### src/rtl/alu_if.sv
// Operand/result bundle for the 16-bit ALU.
// The master side presents operands and op; the slave side (the ALU) returns
// the registered result, its flags and the result-valid strobe.
interface alu_if;
    logic [15:0] ALU_in1;
    logic [15:0] ALU_in2;
    logic [1:0]  op;
    logic        in_valid;
    logic [15:0] ALU_out;
    logic        out_valid;
    logic        zero;
    logic        neg;
    logic        carry;
    logic        ovf;

    modport master (
        output ALU_in1, ALU_in2, op, in_valid,
        input  ALU_out, out_valid, zero, neg, carry, ovf
    );

    modport slave (
        input  ALU_in1, ALU_in2, op, in_valid,
        output ALU_out, out_valid, zero, neg, carry, ovf
    );
endinterface

### src/rtl/alu.sv
// 16-bit ALU: ADD / SUB / AND / OR with one cycle of latency.
// Result and flags are registered together; with no valid input they hold,
// and out_valid marks the single cycle following an accepted operation.
module alu (
    input  logic  clk,
    input  logic  rst,
    alu_if.slave  bus
);

    typedef enum logic [1:0] {
        OP_ADD = 2'b00,
        OP_SUB = 2'b01,
        OP_AND = 2'b10,
        OP_OR  = 2'b11
    } op_e;

    // Signed overflow on addition: like-signed operands, result sign flipped.
    function automatic logic add_ovf(input logic signed [15:0] a,
                                     input logic signed [15:0] b,
                                     input logic signed [15:0] r);
        return (a[15] == b[15]) && (r[15] != a[15]);
    endfunction

    // Signed overflow on subtraction: unlike-signed operands, result sign
    // differs from the minuend.
    function automatic logic sub_ovf(input logic signed [15:0] a,
                                     input logic signed [15:0] b,
                                     input logic signed [15:0] r);
        return (a[15] != b[15]) && (r[15] != a[15]);
    endfunction

    logic signed [15:0] a_s;
    logic signed [15:0] b_s;
    logic        [16:0] sum17;
    logic        [16:0] diff17;
    logic signed [15:0] res_s;
    logic               res_carry;
    logic               res_ovf;

    logic [15:0] result_q, result_d;
    logic        zero_q,   zero_d;
    logic        neg_q,    neg_d;
    logic        carry_q,  carry_d;
    logic        ovf_q,    ovf_d;
    logic        vld_p1_q, vld_p1_d;

    assign a_s = bus.ALU_in1;
    assign b_s = bus.ALU_in2;

    // Operation decode and next-state: load on valid input, otherwise hold.
    always_comb begin
        sum17     = {1'b0, bus.ALU_in1} + {1'b0, bus.ALU_in2};
        // Bit 16 of the zero-extended difference is the unsigned borrow.
        diff17    = {1'b0, bus.ALU_in1} - {1'b0, bus.ALU_in2};
        res_s     = '0;
        res_carry = 1'b0;
        res_ovf   = 1'b0;

        case (op_e'(bus.op))
            OP_ADD: begin
                res_s     = sum17[15:0];
                res_carry = sum17[16];
                res_ovf   = add_ovf(a_s, b_s, sum17[15:0]);
            end
            OP_SUB: begin
                res_s     = diff17[15:0];
                res_carry = diff17[16];
                res_ovf   = sub_ovf(a_s, b_s, diff17[15:0]);
            end
            OP_AND:  res_s = a_s & b_s;
            OP_OR:   res_s = a_s | b_s;
            default: res_s = '0;
        endcase

        result_d = result_q;
        zero_d   = zero_q;
        neg_d    = neg_q;
        carry_d  = carry_q;
        ovf_d    = ovf_q;
        vld_p1_d = bus.in_valid;

        // Inputs are only looked at when qualified, so idle-cycle garbage
        // never reaches the registers.
        if (bus.in_valid) begin
            result_d = res_s;
            zero_d   = (res_s == 16'sd0);
            neg_d    = res_s[15];
            carry_d  = res_carry;
            ovf_d    = res_ovf;
        end
    end

    // Result register; reset wins over any op presented in the same cycle.
    always_ff @(posedge clk) begin
        if (rst) begin
            result_q <= '0;
            zero_q   <= 1'b0;
            neg_q    <= 1'b0;
            carry_q  <= 1'b0;
            ovf_q    <= 1'b0;
            vld_p1_q <= 1'b0;
        end else begin
            result_q <= result_d;
            zero_q   <= zero_d;
            neg_q    <= neg_d;
            carry_q  <= carry_d;
            ovf_q    <= ovf_d;
            vld_p1_q <= vld_p1_d;
        end
    end

    assign bus.ALU_out   = result_q;
    assign bus.out_valid = vld_p1_q;
    assign bus.zero      = zero_q;
    assign bus.neg       = neg_q;
    assign bus.carry     = carry_q;
    assign bus.ovf       = ovf_q;

endmodule

### src/flat_wrapper.sv
// flat-port wrapper written by rule: the top's interface ports become plain ports
module alu_flat 
  (clk, rst, bus_ALU_in1, bus_ALU_in2, bus_op, bus_in_valid, bus_ALU_out, bus_out_valid, bus_zero, bus_neg, bus_carry, bus_ovf);
  alu_if bus_i ();
  input  logic clk;
  input  logic rst;
  input wire logic [$bits(bus_i.ALU_in1)-1:0] bus_ALU_in1;
  input wire logic [$bits(bus_i.ALU_in2)-1:0] bus_ALU_in2;
  input wire logic [$bits(bus_i.op)-1:0] bus_op;
  input wire logic [$bits(bus_i.in_valid)-1:0] bus_in_valid;
  output wire logic [$bits(bus_i.ALU_out)-1:0] bus_ALU_out;
  output wire logic [$bits(bus_i.out_valid)-1:0] bus_out_valid;
  output wire logic [$bits(bus_i.zero)-1:0] bus_zero;
  output wire logic [$bits(bus_i.neg)-1:0] bus_neg;
  output wire logic [$bits(bus_i.carry)-1:0] bus_carry;
  output wire logic [$bits(bus_i.ovf)-1:0] bus_ovf;
  assign bus_i.ALU_in1 = bus_ALU_in1;
  assign bus_i.ALU_in2 = bus_ALU_in2;
  assign bus_i.op = bus_op;
  assign bus_i.in_valid = bus_in_valid;
  assign bus_ALU_out = bus_i.ALU_out;
  assign bus_out_valid = bus_i.out_valid;
  assign bus_zero = bus_i.zero;
  assign bus_neg = bus_i.neg;
  assign bus_carry = bus_i.carry;
  assign bus_ovf = bus_i.ovf;
  alu u_core (.clk(clk), .rst(rst), .bus(bus_i));
endmodule
### config.mk
export PLATFORM = asap7
export DESIGN_NAME = alu_flat
export DESIGN_NICKNAME = d
export VERILOG_FILES = /design/src/rtl/alu_if.sv /design/src/rtl/alu.sv /design/src/flat_wrapper.sv
export SDC_FILE = /design/constraint.sdc
export NUM_CORES = 1
export LEC_CHECK = 0
export BUFFER_PORTS_ARGS = -buffer_cell BUFx4_ASAP7_75t_R
export CAP_MARGIN = 20
export CELL_PAD_IN_SITES_DETAIL_PLACEMENT = 0
export CELL_PAD_IN_SITES_GLOBAL_PLACEMENT = 2
export CORE_AREA = 0.8 0.8 12.3 12.5
export CORNER = BC
export DETAILED_ROUTE_END_ITERATION = 8
export DIE_AREA = 0 0 13.1 13.3
export PLACE_DENSITY = 0.87
export RECOVER_POWER = 25
export SYNTH_ARGS = -nofsm -noshare
export SYNTH_HDL_FRONTEND = slang
export SYNTH_SLANG_ARGS = --single-unit
### constraint.sdc
# times in ps, capacitances in fF
create_clock -name clk -period 964 [get_ports clk]
set_input_delay 289.2 -clock clk [delete_from_list [all_inputs] [get_ports clk]]
set_output_delay 289.2 -clock clk [all_outputs]
set_load 10 [all_outputs]
### asap7_excerpts/config.mk
# From asap7/config.mk (excerpt)
# A value set with ?= is a default, which the design's own settings replace.
export DONT_USE_CELLS          = *x1p*_ASAP7* *xp*_ASAP7*
export DONT_USE_CELLS          += SDF* ICG*
export IO_PLACER_H             ?= M4
export IO_PLACER_V             ?= M5
export PLACE_DENSITY ?= 0.60
export MIN_ROUTING_LAYER       ?= M2
export MIN_CLK_ROUTING_LAYER   ?= M4
export MAX_ROUTING_LAYER       ?= M7
### asap7_excerpts/tech.lef
# From asap7/lef/asap7_tech_1x_201209.lef (excerpt)
LAYER M1
  TYPE ROUTING ;
  DIRECTION VERTICAL ;
  PITCH 0.036 ;
  WIDTH 0.018 ;
END M1
LAYER M2
  TYPE ROUTING ;
  DIRECTION HORIZONTAL ;
  WIDTH 0.018 ;
  PITCH 0.045 0.036 ;
END M2
LAYER M3
  TYPE ROUTING ;
  DIRECTION VERTICAL ;
  PITCH 0.036 ;
  WIDTH 0.018 ;
END M3
LAYER M4
  TYPE ROUTING ;
  DIRECTION HORIZONTAL ;
  PITCH 0.048 ;
  WIDTH 0.024 ;
END M4
LAYER M5
  TYPE ROUTING ;
  DIRECTION VERTICAL ;
  PITCH 0.048 ;
  WIDTH 0.024 ;
END M5
LAYER M6
  TYPE ROUTING ;
  DIRECTION HORIZONTAL ;
  PITCH 0.064 ;
  WIDTH 0.032 ;
END M6
LAYER M7
  TYPE ROUTING ;
  DIRECTION VERTICAL ;
  PITCH 0.064 ;
  WIDTH 0.032 ;
  TYPE ROUTING ;
  DIRECTION VERTICAL ;
END M7
# From asap7/lef/asap7sc7p5t_28_R_1x_220121a.lef (excerpt)
SITE asap7sc7p5t
  CLASS CORE ;
  SIZE 0.054 BY 0.270 ;
END asap7sc7p5t
### asap7_excerpts/setRC.tcl
# From asap7/setRC.tcl (excerpt)
# Resistance in kohm and capacitance in fF, per um of wire. Final timing uses extracted values instead.
set_layer_rc -layer M2 -resistance 4.62311E-02 -capacitance 1.84542E-01
set_layer_rc -layer M3 -resistance 3.63251E-02 -capacitance 1.53955E-01
set_layer_rc -layer M4 -resistance 2.03083E-02 -capacitance 1.89434E-01
set_layer_rc -layer M5 -resistance 1.93005E-02 -capacitance 1.71593E-01
set_layer_rc -layer M6 -resistance 1.18619E-02 -capacitance 1.76146E-01
set_layer_rc -layer M7 -resistance 1.25311E-02 -capacitance 1.47030E-01
set_wire_rc -signal -resistance 3.23151E-02 -capacitance 1.73323E-01
set_wire_rc -clock -resistance 5.13971E-02 -capacitance 1.44549E-01
### asap7_excerpts/cells.lib
/* Parts of the Liberty data used for synthesis and timing (excerpt, values as in the source). It
   holds, for a selection of cell families, the type with the most instances after synthesis of the
   first run. It also covers part of the worst setup path after layout of the first run. Some of
   that path's arcs have their delay table, with only the index points near the path's slews and
   loads. All files have the units and conditions of the first. Everything else is left out. */
/* asap7/lib/NLDM/asap7sc7p5t_AO_RVT_FF_nldm_211120.lib.gz */
library (asap7sc7p5t_AO_RVT_FF_nldm_211120) {
  delay_model : table_lookup;
  capacitive_load_unit (1,ff);
  leakage_power_unit : "1pW";
  time_unit : "1ps";
  voltage_unit : "1V";
  nom_temperature : 0;
  nom_voltage : 0.77;
  operating_conditions (PVT_0P77V_0C) {
    process : 1;
    temperature : 0;
    voltage : 0.77;
  }
  lu_table_template (delay_template_7x7_x1) {
    variable_1 : input_net_transition;
    variable_2 : total_output_net_capacitance;
  }
  cell (AO21x1_ASAP7_75t_R) {
    area : 0.08748;
    leakage_power () {
      value : 82.0151;
    }
    pin (Y) {
      direction : output;
      function : "(A1 * A2) + (B)";
      max_capacitance : 46.08;
      timing () {
        related_pin : "A1";
        timing_sense : positive_unate;
        timing_type : combinational;
        cell_rise (delay_template_7x7_x1) {
          index_1 ("10, 20, 40");
          index_2 ("0.72, 1.44, 2.88");
          values ( \
            "13.1817, 15.4555, 19.5162", \
            "14.6324, 16.9478, 21.0517", \
            "16.6418, 18.9863, 23.1403" \
          );
        }
      }
    }
    pin (A1) {
      direction : input;
      capacitance : 0.620008;
    }
    pin (A2) {
      direction : input;
      capacitance : 0.634173;
    }
    pin (B) {
      direction : input;
      capacitance : 0.634463;
    }
  }
}
/* asap7/lib/NLDM/asap7sc7p5t_INVBUF_RVT_FF_nldm_220122.lib.gz */
library (asap7sc7p5t_INVBUF_RVT_FF_nldm_211120) {
  lu_table_template (delay_template_7x7_x1) {
    variable_1 : input_net_transition;
    variable_2 : total_output_net_capacitance;
  }
  cell (INVx1_ASAP7_75t_R) {
    area : 0.04374;
    leakage_power () {
      value : 32.6162;
    }
    pin (Y) {
      direction : output;
      function : "!A";
      max_capacitance : 46.08;
      timing () {
        related_pin : "A";
        timing_sense : negative_unate;
        timing_type : combinational;
        cell_rise (delay_template_7x7_x1) {
          index_1 ("20, 40");
          index_2 ("0.72, 1.44, 2.88");
          values ( \
            "8.68634, 11.5546, 16.0743", \
            "11.5826, 15.3862, 21.4407" \
          );
        }
      }
    }
    pin (A) {
      direction : input;
      capacitance : 0.683716;
    }
  }
}
/* asap7/lib/NLDM/asap7sc7p5t_OA_RVT_FF_nldm_211120.lib.gz */
library (asap7sc7p5t_OA_RVT_FF_nldm_211120) {
  lu_table_template (delay_template_7x7_x1) {
    variable_1 : input_net_transition;
    variable_2 : total_output_net_capacitance;
  }
  cell (OA211x2_ASAP7_75t_R) {
    area : 0.11664;
    leakage_power () {
      value : 109.87;
    }
    pin (Y) {
      direction : output;
      function : "(A1 * B * C) + (A2 * B * C)";
      max_capacitance : 92.16;
      timing () {
        related_pin : "A1";
        timing_sense : positive_unate;
        timing_type : combinational;
        cell_rise (delay_template_7x7_x1) {
          index_1 ("10, 20, 40");
          index_2 ("1.44, 2.88");
          values ( \
            "20.7787, 23.5675", \
            "23.5121, 26.3686", \
            "28.0014, 30.8976" \
          );
        }
      }
    }
    pin (A1) {
      direction : input;
      capacitance : 0.541166;
    }
    pin (A2) {
      direction : input;
      capacitance : 0.570419;
    }
    pin (B) {
      direction : input;
      capacitance : 0.437017;
    }
    pin (C) {
      direction : input;
      capacitance : 0.447261;
    }
  }
}
/* asap7/lib/NLDM/asap7sc7p5t_SIMPLE_RVT_FF_nldm_211120.lib.gz */
library (asap7sc7p5t_SIMPLE_RVT_FF_nldm_250407) {
  lu_table_template (delay_template_7x7) {
    variable_1 : input_net_transition;
    variable_2 : total_output_net_capacitance;
  }
  cell (AND2x2_ASAP7_75t_R) {
    area : 0.08748;
    cell_leakage_power : 91.3895;
    leakage_power () {
      value : 91.3895;
    }
    pin (Y) {
      direction : output;
      function : "(A * B)";
      max_capacitance : 92.16;
    }
    pin (A) {
      direction : input;
      capacitance : 0.565527;
    }
    pin (B) {
      direction : input;
      capacitance : 0.577011;
    }
  }
  cell (FAx1_ASAP7_75t_R) {
    area : 0.20412;
    pin (CON) {
      direction : output;
      function : "(!A * !B) + (!A * !CI) + (!B * !CI)";
      max_capacitance : 46.08;
    }
    pin (SN) {
      direction : output;
      function : "(A * B * !CI) + (A * !B * CI) + (!A * B * CI) + (!A * !B * !CI)";
      max_capacitance : 46.08;
      timing () {
        related_pin : "CI";
        timing_sense : non_unate;
        timing_type : combinational;
        cell_fall (delay_template_7x7) {
          index_1 ("5, 10");
          index_2 ("0.72, 1.44, 2.88");
          values ( \
            "26.2513, 35.3848, 53.402", \
            "27.638, 36.8233, 54.9027" \
          );
        }
      }
    }
    pin (A) {
      direction : input;
      capacitance : 2.04328;
    }
    pin (B) {
      direction : input;
      capacitance : 2.24198;
    }
    pin (CI) {
      direction : input;
      capacitance : 1.65129;
    }
  }
  cell (OR2x2_ASAP7_75t_R) {
    area : 0.08748;
    pin (Y) {
      direction : output;
      function : "(A) + (B)";
      max_capacitance : 92.16;
      timing () {
        related_pin : "A";
        timing_sense : positive_unate;
        timing_type : combinational;
        cell_rise (delay_template_7x7) {
          index_1 ("10, 20");
          index_2 ("1.44, 2.88, 5.76");
          values ( \
            "15.8444, 18.1936, 22.3534", \
            "18.7859, 21.135, 25.2838" \
          );
        }
      }
    }
    pin (A) {
      direction : input;
      capacitance : 0.574119;
    }
    pin (B) {
      direction : input;
      capacitance : 0.572042;
    }
  }
  cell (XOR2x2_ASAP7_75t_R) {
    area : 0.16038;
    pin (Y) {
      direction : output;
      function : "(A * !B) + (!A * B)";
      max_capacitance : 92.16;
      timing () {
        related_pin : "B";
        timing_sense : non_unate;
        timing_type : combinational;
        cell_rise (delay_template_7x7) {
          index_1 ("10, 20, 40");
          index_2 ("2.88, 5.76, 11.52");
          values ( \
            "28.0178, 32.4869, 40.5247", \
            "30.9757, 35.4471, 43.4804", \
            "35.3928, 39.8584, 47.8967" \
          );
        }
      }
    }
    pin (A) {
      direction : input;
      capacitance : 0.995826;
    }
    pin (B) {
      direction : input;
      capacitance : 1.08174;
    }
  }
}
==> Word-level counts from Yosys, hierarchy flattened <==
Index checks and enable logic that the tools add are counted.
{ "classes": {"n_addsub": 2, "n_eq_ne": 7, "muxes": 3, "bitwise": 2, "n_reduce_logical": 4} }
{ "op_table": {"columns": ["op", "n"], "rows": [
  ["16-bit one-hot mux with 4 select lines", 1],
  ["16-bit by 16-bit adder with 17-bit output", 1],
  ["16-bit by 16-bit subtractor with 17-bit output", 1],
  ["16-bit AND", 1],
  ["16-bit logical NOT", 1],
  ["16-bit bitwise OR", 1],
  ["2-bit equality test, second input constant", 2],
  ["1-bit one-hot mux with 2 select lines", 2],
  ["1-bit != test", 3],
  ["2-bit by 1-bit equality test with 1-bit output, second input constant", 1],
  ["1-bit logical AND", 2],
  ["2-bit logical NOT", 1],
  ["1-bit equality test", 1]
]} }
{ "totals": {"ff_bits": 21, "inputBits": 37, "output_inout_bits": 21, "elab_cells": 24} }

==> Logic depth before layout (Yosys ltp) <==
Gate-level depths: netlist of the first run.
{ "depth": {"depth_word": 4, "depth_mapped": 15} }

==> Least setup slack after synthesis of the first run <==
Ideal clock, no wire load.
{ "synth_path": {"path_kind": "input to register", "start": "input bus_ALU_in2[4]", "end": "register u_core.zero_q (netlist: u_core.bus.zero)", "setup_time_ps": 7.0, "arrival_time_ps": 597.4, "t_required_ps": 957.0, "path_slack_ps": 359.5, "stages": 15, "path_cell_list": "BUFx3 XOR2x2 AND3x1 AO211x2 AND4x1 AO21x1 OA211x2 OA222x2 OR2x2 FAx1 INVx1 AOI21x1 AO31x2 OA211x2 AO21x2"} }
{ "synth_between": {"elab_chain_len": 3} }
{ "synth_lines": {"columns": ["element", "line_no", "source"], "rows": [
  ["start: declaration", "flat_wrapper.sv:8", "input wire logic [$bits(bus_i.ALU_in2)-1:0] bus_ALU_in2;"],
  ["16-bit by 16-bit subtractor with 17-bit output (tied with other cells)", "alu.sv:54", "diff17 = {1'b0, bus.ALU_in1} - {1'b0, bus.ALU_in2};"],
  ["16-bit one-hot mux with 4 select lines *", "alu.sv:59", "case (op_e'(bus.op))"],
  ["16-bit logical NOT *", "alu.sv:86", "zero_d = (res_s == 16'sd0);"],
  ["end signal: assignment", "alu.sv:104", "zero_q <= zero_d;"],
  ["end: declaration", "alu.sv:41", "logic zero_q, zero_d;"]
]} }
Mark *: on every way between the ends. The rest lies on a longest branch, timed or not.
A chain may end at the register's enable or synchronous reset.

==> Worst setup path after layout of the first run <==
{ "layout_path": {"start": "input bus_ALU_in1[4]", "end": "register u_core.zero_q (netlist: u_core.bus.zero)"} }
{ "layout_between": {"elab_chain_len": 3} }
{ "layout_lines": {"columns": ["element", "line_no", "source"], "rows": [
  ["start: declaration", "flat_wrapper.sv:7", "input wire logic [$bits(bus_i.ALU_in1)-1:0] bus_ALU_in1;"],
  ["16-bit by 16-bit subtractor with 17-bit output (tied with other cells)", "alu.sv:54", null],
  ["16-bit one-hot mux with 4 select lines *", "alu.sv:59", null],
  ["16-bit logical NOT *", "alu.sv:86", null]
]} }
Marks and branches as above.

==> The excerpt's cells in the synthesized netlist of the first run <==
{ "synth_cells_by_type": {"columns": ["cell", "n", "area_um2"], "rows": [
  ["INVx1", 60, 2.624],
  ["AO21x1", 34, 2.974],
  ["OA211x2", 31, 3.616],
  ["AND2x2", 28, 2.449],
  ["OR2x2", 16, 1.400],
  ["XOR2x2", 10, 1.604],
  ["FAx1", 3, 0.612],
  ["other types (39)", 280, 36.537],
  ["total", 462, 51.817]
]} }

==> Slew, load and delay along the final worst setup path of the first run <==
Loads are pin plus wire capacitance. Wire resistance can move a delay away from a plain table lookup.
{ "layout_path_start": {"path_kind": "input to register", "input_arrival_ps": 289.2} }
{ "layout_arcs": {"columns": ["cell", "pins", "edge_in_out", "input_wire_delay_ps", "input_slew_ps", "output_load_fF", "cell_delay_ps", "t_out_ps"], "rows": [
  ["BUFx4", "A->Y", "fall->fall", 0.0, 0.1, 10.34, 22.9, 312.1],
  ["XOR2x2", "B->Y", "fall->rise", 0.8, 20.1, 4.83, 33.8, 346.7],
  ["AND3x1", "B->Y", "rise->rise", 0.6, 19.8, 2.87, 26.4, 373.7],
  ["AO211x2", "A2->Y", "rise->rise", 0.3, 21.8, 0.72, 22.0, 396.0],
  ["AND4x1", "D->Y", "rise->rise", 0.1, 7.6, 2.65, 28.7, 424.8],
  ["AO21x1", "A1->Y", "rise->rise", 0.2, 22.0, 1.44, 17.1, 442.1],
  ["OA211x2", "A1->Y", "rise->rise", 0.1, 12.1, 2.26, 22.9, 465.1],
  ["OA222x2", "C2->Y", "rise->rise", 0.2, 12.7, 2.67, 30.0, 495.3],
  ["OR2x2", "A->Y", "rise->rise", 0.2, 15.0, 1.70, 17.7, 513.2],
  ["FAx1", "CI->SN", "rise->fall", 0.1, 8.7, 0.73, 27.4, 540.6],
  ["INVx1", "A->Y", "fall->rise", 0.1, 21.3, 1.22, 10.8, 551.5],
  ["AOI21x1", "A2->Y", "rise->fall", 0.1, 13.0, 1.25, 8.5, 560.1],
  ["AO31x2", "A3->Y", "fall->fall", 0.1, 26.8, 1.35, 19.4, 579.6],
  ["OA211x2", "C->Y", "fall->fall", 0.1, 8.2, 0.70, 26.6, 606.3],
  ["AO21x2", "A1->Y", "fall->fall", 0.1, 9.3, 0.66, 17.3, 623.6]
]} }
{ "layout_path_end": {"arrival_time_ps": 623.7, "t_required_ps": 1001.3, "path_slack_ps": 377.6} }

==> results.toml, run 1 <==
[timing]
maxSlewHeadroom_pct = 62.5
fmaxAchievable_ghz = 1.71
layout_min_cycle_time_ps = 586
worst-slew-pin-transition_ps = 120
setup_repair_after_global_routing_missed_its_margin = "no"
setup_violations = 0
final_max_slew_viol_count = 0
skew_ps = 0
setup-tns-final_ps = 0
timing.final.crit_share_pct = 60.8
hold_viol_final = 0
final.hold.worst_slack_ps = 41.9

[run_status]
run_status = "finished clean"

[synthesis]
synth_register_bits = 20
yosys.cell_count.top_type = "INVx1"
synth_compound_gate_area_share_pct = 38.6
yosys.area_share.simple_pct = 27.5
syn-mean-instance-area_um2 = 0.112
yosys_warnings = 1
synthesized_area_fraction_occupied_by_adder_cells_pct = 6.75
synth_top_cells_by_area = "DFFHQNx1 (11%), OA211x2 (7.0%), AO21x1 (5.7%)"
synth_cells = 462
yosys-top-cells-count = "INVx1 (60), AO21x1 (34), OA211x2 (31), AND2x2 (28), NAND2x1 (28)"
synth.yosys.seq_area_share_pct = 11.3
async_reset_ff_share_pct = 0
yosys.area_share.xor_xnor_pct = 5.88
combinational_family_with_the_most_area_after_synthesis = "compound AO/OA/AOI/OAI gates"
largest_area_contributor_in_the_synthesized_netlist = "DFFHQNx1"
syn-cell-area_um2 = 51.8
synth_fp_nets = 502
ys_dominant_reg_cell = "DFFHQNx1"
synth_largest_type_area_fraction_pct = 11.3
synthDistinctLibCells = 46

[final_layout]
layout.nets = 534
flow.area_growth_from_synthesis_pct = 11.5
finish.instance_area_um2 = 57.8
finalNonFillerCells = 579
post_route_cells_drive_above_1_share_pct = 45.8
antenna_cells_inserted = 0

[clock_network]
cts-htree-levels = 1
cts.clk_slew.worst_paths_ps = 17
cts_tree = "done"
post_cts.resized_instances = 0
clock_path_buffers = 2
clk_root_buffer_cell = "BUFx4"
number_of_buffers_inserted_during_clock_tree_synthesis = 3
post_cts.repair.setup_buffers = 0
clock-sinks = 20
clkLatencyLatePin_ps = 38
holdBufCountCts = 0

[pwr]
ir_worst_vdd_uv = 1070
clkPwrFrac_pct = 12.8
power.sequential.fraction_pct = 23.0
power-per-cell-area_nw_per_um2 = 2660
internal_power_contribution_mw = 0.0888
cellLeakagePower_nw = 36.6
switching_share_pct = 42.3
comb_power_share_pct = 64.2
p_switching_mw = 0.0651

[drt]
wirelength_mm = 1.20
detail_route.drc_violations = 0
drt-vias-per-instance = 7.37
drtAntennaViolNets = 0
drt-m2-wl_um = 459
topRoutingLayerUsed = "M5"
detail_route.first_pass.iterations = 3
dr_total_vias = 4266
route.m4.wl_um = 64
avgRoutedWirePerCell_um = 2.07
wl_m3_um = 652
dr.first_iter.drc_count = 106

[grt]
pin_count_of_the_biggest_net_entering_global_routing = 31
globalRouteTotalUtil_pct = 8.41
grt_pass1_vias = 4126
grt.overflow.total = 0
grt_pass1_wl_mm = 1.93

[critical_path]
critPathLaunchType = "input pin"
worst_ep_arrival_time_ps = 624
critPathMaxFanout = 11
worst-setup-path-type = "in -> reg"
r2r_setup_slack_ps = 877
critical_path_required_ps = 1001
cp-end-kind = "register"

[die]
effective_utilization_at_floorplan_pct = 39.0
io_pins = 58
die_h_um = 13.3
design.die.area_um2 = 174
placement_row_count = 43
core-area_um2 = 133
die_w_um = 13.1

[min_path]
timing.hold.worst.class = "reg -> reg"

[place]
placedCellCount = 575
postPlaceCellArea_um2 = 57.6
dp_hpwl_um = 967
port_buffers = 57
gp_congestion = 0.587

[run]
timing.max_cap.violations = 0
==> cell families after synthesis <==
| kind of cell | after synthesis |
|---|---|
| AO/OA/AOI/OAI | 156 |
| AND/OR/NAND/NOR | 152 |
| buffers and inverters | 90 |
| adder cells (fa/ha/maj) | 25 |
| flip-flops | 20 |
| XOR/XNOR | 19 |
==> placed cells by master, fill, tap and decap left out, types with 16 or more instances in the layout <==
cell / count
AND3x1: 19
OA211x2: 31
OR2x2: 16
MAJx2: 22
OR3x1: 23
NAND2x1: 28
AND2x2: 28
AO21x1: 34
INVx1: 60
BUFx4: 51
DFFHQNx1: 20
OA21x2: 21
==> final cells by class <==
| class | instances | area (um2) |
|---|---|---|
| sequential | 20 | 5.83 |
| timing repair buffer | 57 | 5.55 |
| inverter | 60 | 2.62 |
| multi-input combinational | 352 | 40.8 |
| fill | 713 | 75.1 |
| clock buffer | 4 | 0.423 |
| tap | 86 | 2.51 |
==> routing by layer <==
metal,vias to the layer above,track usage [%]
M7,-,0
M6,0,0
M5,0,1.00
M4,33,1.06
M2,2337,18.3
M1,1719,-
M3,177,19.7
==> registers in the layout, summed over array words and instances, names as in the netlist <==
| signal | flops |
|---|---|
| u_core.bus.zero | 1 |
| u_core.bus.carry | 1 |
| u_core.bus.neg | 1 |
| u_core.bus.ovf | 1 |
| u_core.bus.out_valid | 1 |
| u_core.bus.ALU_out | 15 |
==> power by group through the flow <==
stage	Clock (mW)	Sequential (mW)	Combinational, mW
2_1_floorplan	0	0.0363	0.0825
3_3_place_gp	0	0.0364	0.0991
3_5_place_dp	0	0.0364	0.0997
4_1_cts	0.0199	0.0354	0.0998
5_1_grt	0.0207	0.0355	0.103
6_report	0.0197	0.0354	0.0988
==> metrics by stage <==
stage	utilization, %	power (mW)	worst slack (ps)
after global placement	43.4	0.136	337
final	43.5	0.154	378
after floorplan	-	0.119	360
after CTS	43.7	0.155	379
after global routing	43.5	0.159	371
after detailed placement	43.4	0.136	335
==> worst max-delay path, cell delays in order <==
cell and delay [ps]:
BUFx4 23, XOR2x2 34, AND3x1 26, AO211x2 22, AND4x1 29, AO21x1 17
OA211x2 23, OA222x2 30, OR2x2 18, FAx1 27, INVx1 11, AOI21x1 9
AO31x2 19, OA211x2 27, AO21x2 17
==> final timing paths <==
check | start | endpoint | cells past startpoint
min reg2reg | u_core.bus.ALU_out[10] | u_core.bus.ALU_out[10] | 1
min | u_core.bus.ALU_out[10] | u_core.bus.ALU_out[10] | 1
max reg2reg | u_core.bus.ovf | u_core.bus.ovf | 3
max | bus_ALU_in1[4] | u_core.bus.zero | 15
No activity file was read; power rests on OpenSTA's default activity.
==> run 2: changes to the inputs <==
Settings changed: CORE_AREA 0.8 0.8 12.3 12.5 to 0.8 0.8 12.8 13, DIE_AREA 0 0 13.1 13.3 to 0 0 13.6 13.8, PLACE_DENSITY 0.87 to 0.81.
Clock period 964 ps to 600 ps, I/O delays scaled along.
==> run 2 against run 1 <==
Against the previous run:
- register-to-register slack worse by 360 ps
- combinational power is 61% higher
- critical path depth stayed put
- sequential share of layout area is 0.051 points lower
- die area is 7.7% higher
- count of clock-buffer cells in the layout stayed put
- cell count is 1.0% higher
- flip-flop and latch count stayed put
- non-clock buffer count is 2 higher
- clock power is 65% higher
- routed wire length is 1.8% higher
- largest cell class unchanged
==> results.toml, run 2 (synthesized netlist as in run 1, its figures left out) <==
[critical_path]
r2r_setup_slack_ps = 513
cp-end-kind = "register"
critPathLaunchType = "input pin"
worst_ep_arrival_time_ps = 512
worst-setup-path-type = "in -> reg"
critical_path_required_ps = 638
critPathMaxFanout = 11

[timing]
skew_ps = 0
maxSlewHeadroom_pct = 68.9
fmaxAchievable_ghz = 2.11
worst-slew-pin-transition_ps = 99.7
timing.final.crit_share_pct = 79.1
hold_viol_final = 0
final_max_slew_viol_count = 0
layout_min_cycle_time_ps = 474
setup_violations = 0
setup_repair_after_global_routing_missed_its_margin = "no"
setup-tns-final_ps = 0

[pwr]
switching_share_pct = 42.6
power-per-cell-area_nw_per_um2 = 4280
p_switching_mw = 0.106
cellLeakagePower_nw = 36.7
internal_power_contribution_mw = 0.143
power.sequential.fraction_pct = 22.9
comb_power_share_pct = 64.0
ir_worst_vdd_uv = 1170
clkPwrFrac_pct = 13.1

[final_layout]
highest_count_cells_in_the_layout_ignoring_fill_and_taps = "INVx1 (60), BUFx4 (51), AO21x1 (34)"
mostFrequentLayoutCell = "INVx1"
final_core_utilization_pct = 39.9
antenna_cells_inserted = 0
largest_reg_flops = 15
post_route_cells_drive_above_1_share_pct = 46.1
finalNonFillerCells = 585
fillers = 783
flow.area_growth_from_synthesis_pct = 12.1
layout.nets = 536

[clock_network]
number_of_buffers_inserted_during_clock_tree_synthesis = 3
cts.clk_slew.worst_paths_ps = 17
clock_path_buffers = 2
clk_root_buffer_cell = "BUFx4"
clock-sinks = 20
post_cts.repair.setup_buffers = 0
cts_tree = "done"
post_cts.resized_instances = 0
cts-htree-levels = 1
holdBufCountCts = 0
clkLatencyLatePin_ps = 39

[die]
die_h_um = 13.8
design.die.area_um2 = 188
effective_utilization_at_floorplan_pct = 35.6
io_pins = 58
die_w_um = 13.6
core-area_um2 = 146
placement_row_count = 45

[min_path]
timing.hold.worst.class = "reg -> reg"

[drt]
detail_route.drc_violations = 0
dr.first_iter.drc_count = 128
route.m4.wl_um = 66
drt-vias-per-instance = 7.23
avgRoutedWirePerCell_um = 2.09
drtAntennaViolNets = 0
dr_total_vias = 4231
drt-m2-wl_um = 481
wirelength_mm = 1.22
detail_route.first_pass.iterations = 4
wl_m3_um = 651

[grt]
pin_count_of_the_biggest_net_entering_global_routing = 31
grt_pass1_vias = 3989
grt_pass1_wl_mm = 1.92
globalRouteTotalUtil_pct = 7.81
grt.overflow.total = 0

[run_status]
run_status = "finished clean"

[place]
dp_hpwl_um = 973
placedCellCount = 581
gp_congestion = 0.574
port_buffers = 57

[run]
timing.max_cap.violations = 0
[run 2: cell types whose count changed in the layout (fill, tap and decap cells not counted), sizes merged]
cell	previous run	this run
BUF	61	63
[run 2: final timing paths]
kind | start | cells after the start | end
max | bus_ALU_in1[4] | 15 | u_core.bus.zero
min | u_core.bus.neg | 1 | u_core.bus.neg
min reg2reg | u_core.bus.neg | 1 | u_core.bus.neg
max reg2reg | u_core.bus.ovf | 3 | u_core.bus.ovf
[run 2: cell type report]
type                       instances  area [um2]  share of cell area, %
sequential                        20        5.83                   10.0
clock buffer                       4       0.423                  0.728
timing repair buffer              59        5.73                   9.87
multi-input combinational        352        40.8                   70.3
inverter                          60        2.62                   4.52
tap                               90        2.62                   4.52
[run 2: routing by layer]
metal	track usage [%]	share of wire [%]	up-vias
M6	0	0	0
M7	0	0	-
M2	17.4	39	2292
M4	1.23	5.4	35
M1	-	-	1724
M5	0.990	1.7	0
M3	17.6	53	180
[run 2: worst max-delay path, cell delays in order]
cell and delay [ps]:
BUFx4 23, XOR2x2 34, AND3x1 26, AO211x2 22, AND4x1 29, AO21x1 18, OA211x2 23, OA222x2 30
OR2x2 18, FAx1 27, INVx1 11, AOI21x1 8, AO31x2 17, OA211x2 26, AO21x2 17
[run 2: power by group through the flow]
stage | Sequential [mW] | Clock, mW | Combinational, mW
6_report | 0.0568 | 0.0325 | 0.159
5_1_grt | 0.0570 | 0.0341 | 0.165
4_1_cts | 0.0568 | 0.0327 | 0.161
3_5_place_dp | 0.0585 | 0 | 0.160
3_3_place_gp | 0.0585 | 0 | 0.160
2_1_floorplan | 0.0583 | 0 | 0.133
[run 2: per-stage QoR]
step	setup WS, ps	instance area, um2	power [mW]	hold WS [ps]
floorplan	105	51.8	0.191	40.2
global placement	84.5	57.9	0.218	42.0
detailed placement	82.3	57.9	0.219	41.8
CTS	128	58.3	0.250	42.7
global route	121	58.1	0.256	44.2
finish	126	58.1	0.248	42.6
==> run 3: changes to the inputs <==
Settings changed: ABC_AREA set to 1, CORE_AREA 0.8 0.8 12.8 13 to 0.8 0.8 13.5 13.7, DIE_AREA 0 0 13.6 13.8 to 0 0 14.3 14.5, PLACE_DENSITY 0.81 to 0.77.
Clock period 600 ps to 420 ps, I/O delays scaled along.
==> run 3 against run 2 <==
Against the previous run:
- die area is 10% higher
- cell count is 9.9% higher
- core utilization is 3.3 points lower
- setup slack worse by 59 ps
- routed wire length is 9.8% lower
- critical path type unchanged
==> results.toml, run 3 <==
[timing]
skew_ps = 0
setup_repair_after_global_routing_missed_its_margin = "no"
maxSlewHeadroom_pct = 69.1
final.hold.worst_slack_ps = 42.6
hold_viol_final = 0
setup-tns-final_ps = 0
final_max_slew_viol_count = 0
setup_violations = 0
layout_min_cycle_time_ps = 353
fmaxAchievable_ghz = 2.83
post-route-worst-setup-slack_ps = 67.1
worst-slew-pin-transition_ps = 99.0
timing.final.crit_share_pct = 84.0

[synthesis]
syn-cell-area_um2 = 50.5
synthesized_area_fraction_occupied_by_adder_cells_pct = 2.51
synth_register_bits = 20
synth_top_cells_by_area = "DFFHQNx1 (12%), AOI21x1 (11%), OAI21x1 (11%)"
yosys.area_share.xor_xnor_pct = 5.49
synth_compound_gate_area_share_pct = 36.8
yosys.cell_count.top_type = "INVx1"
yosys-top-cells-count = "INVx1 (86), NAND2x1 (61), NOR2x1 (56), AOI21x1 (47), OAI21x1 (46)"
syn-mean-instance-area_um2 = 0.103
combinational_family_with_the_most_area_after_synthesis = "compound AO/OA/AOI/OAI gates"
yosys_warnings = 1
largest_area_contributor_in_the_synthesized_netlist = "DFFHQNx1"
async_reset_ff_share_pct = 0
synthDistinctLibCells = 32
yosys.area_share.simple_pct = 33.4
synth.yosys.seq_area_share_pct = 11.6
synth_largest_type_area_fraction_pct = 11.6
ys_dominant_reg_cell = "DFFHQNx1"
synth_fp_nets = 531
synth_cells = 491

[critical_path]
cpMostUsedCell = "NOR2x1"
cp-end-kind = "register"
critical-path-slowest-cell = "FAx1"
critical_path.cell_chain = "BUFx4 -> NOR2x1 -> INVx1 -> NAND2x1 -> NOR2x1 -> NAND2x1 -> NOR2x1 -> OAI21x1 -> NAND2x2 -> AO21x2 -> FAx1 -> INVx1 -> AO21x1 -> AOI21x1 -> NAND2x2 -> NOR3x1 -> NAND3x1 -> AOI21x1"
critPathMaxFanout = 4
critPathLaunchType = "input pin"
worst-setup-path-type = "in -> reg"
crit_path_max_incr_delay_ps = 28
worst_ep_arrival_time_ps = 383
critical_path_required_ps = 450

[drt]
drtAntennaViolNets = 0
dr.first_iter.drc_count = 61
detail_route.drc_violations = 0
drt-vias-per-instance = 6.15
dr_total_vias = 3955
wirelength_mm = 1.10
detail_route.first_pass.iterations = 4
wl_m3_um = 541
drt-m2-wl_um = 470
route.m4.wl_um = 63
avgRoutedWirePerCell_um = 1.71

[place]
detailedPlace.worstSlack_ps = 21.3
dp_hpwl_um = 978
placedCellCount = 640
gp_congestion = 0.571
port_buffers = 57

[pwr]
cellLeakagePower_nw = 35.3
ir_worst_vdd_uv = 1230
power-per-cell-area_nw_per_um2 = 6000
post-layout-total-power_mw = 0.353

[grt]
grt_pass1_wl_mm = 1.82
pin_count_of_the_biggest_net_entering_global_routing = 22
grt_pass1_vias = 3765
globalRouteTotalUtil_pct = 6.67
grt.overflow.total = 0

[run]
timing.max_cap.violations = 0

[clock_network]
clk_root_buffer_cell = "BUFx4"
clock-sinks = 20
post_cts.repair.setup_buffers = 0
cts.clk_slew.worst_paths_ps = 16
post_cts.resized_instances = 0
cts-htree-levels = 1
clock_path_buffers = 2
clkLatencyLatePin_ps = 38
number_of_buffers_inserted_during_clock_tree_synthesis = 3
cts_tree = "done"
holdBufCountCts = 0

[die]
effective_utilization_at_floorplan_pct = 31.3
io_pins = 58
design.die.area_um2 = 207
core-area_um2 = 161
die_h_um = 14.5
die_w_um = 14.3
placement_row_count = 47

[final_layout]
post_route_cells_drive_above_1_share_pct = 31.5
flow.area_growth_from_synthesis_pct = 16.6
finalNonFillerCells = 643
fillers = 911
layout.nets = 591
largest_reg_flops = 15
highest_count_cells_in_the_layout_ignoring_fill_and_taps = "INVx1 (87), NAND2x1 (61), NOR2x1 (56)"
mostFrequentLayoutCell = "INVx1"
antenna_cells_inserted = 0

[run_status]
run_status = "finished clean"

[min_path]
timing.hold.worst.class = "reg -> reg"
==> run 3: report_power, final <==
group          total (mW)  switching, mW  internal (mW)
logic               0.235          0.145         0.0899
clock network      0.0380         0.0208         0.0173
registers          0.0804        0.00219         0.0782
total               0.353          0.168          0.185
==> run 3: area by class of cell <==
class                           instances  area, um2  area share [%]
Sequential cell                        20       5.83            9.91
Timing Repair Buffer                   66       6.34            10.8
Tap cell                               94       2.74            4.66
Multi-Input combinational cell        367       39.5            67.0
Inverter                               93       4.17            7.09
Clock buffer                            3      0.306           0.520
==> run 3: through the flow <==
stage | utilization [%] | instance area, um2
finish | 36.5 | 58.8
global route | 36.5 | 58.8
CTS | 36.7 | 59.1
detailed placement | 36.5 | 58.8
global placement | 36.5 | 58.8
floorplan | - | 50.5
==> run 3: critical path: cells and delay by family <==
family	cells	cell delay, ps
AND/OR/NAND/NOR	9	118
AO/OA/AOI/OAI	5	71
buffers and inverters	3	36
adder cells (fa/ha/maj)	1	28
==> run 3: logic make-up after synthesis <==
kind of cell,Yosys count
and+or+nand+nor,176
AOI/OAI and AO/OA,166
buffers and inverters,104
DFF,20
xor gates and xnor gates,17
adders and majority gates,8
==> run 3: worst paths after layout <==
check / startpoint / slack [ps] / end / cells past startpoint
max: bus_ALU_in2[10] / 67 / u_core.bus.zero / 18
max reg2reg: u_core.bus.neg / 335 / u_core.bus.neg / 3
min: u_core.bus.ovf / 43 / u_core.bus.ovf / 1
min reg2reg: u_core.bus.ovf / 43 / u_core.bus.ovf / 1
==> run 3: layer usage <==
metal  share of wire, %  global-route usage (%)  vias up
M7                    0                       0        -
M6                    0                       0        0
M5                  2.2                    1.20        2
M4                  5.7                   0.947       27
M3                   49                    13.9      137
M2                   43                    16.0     2107
M1                    -                       -     1682
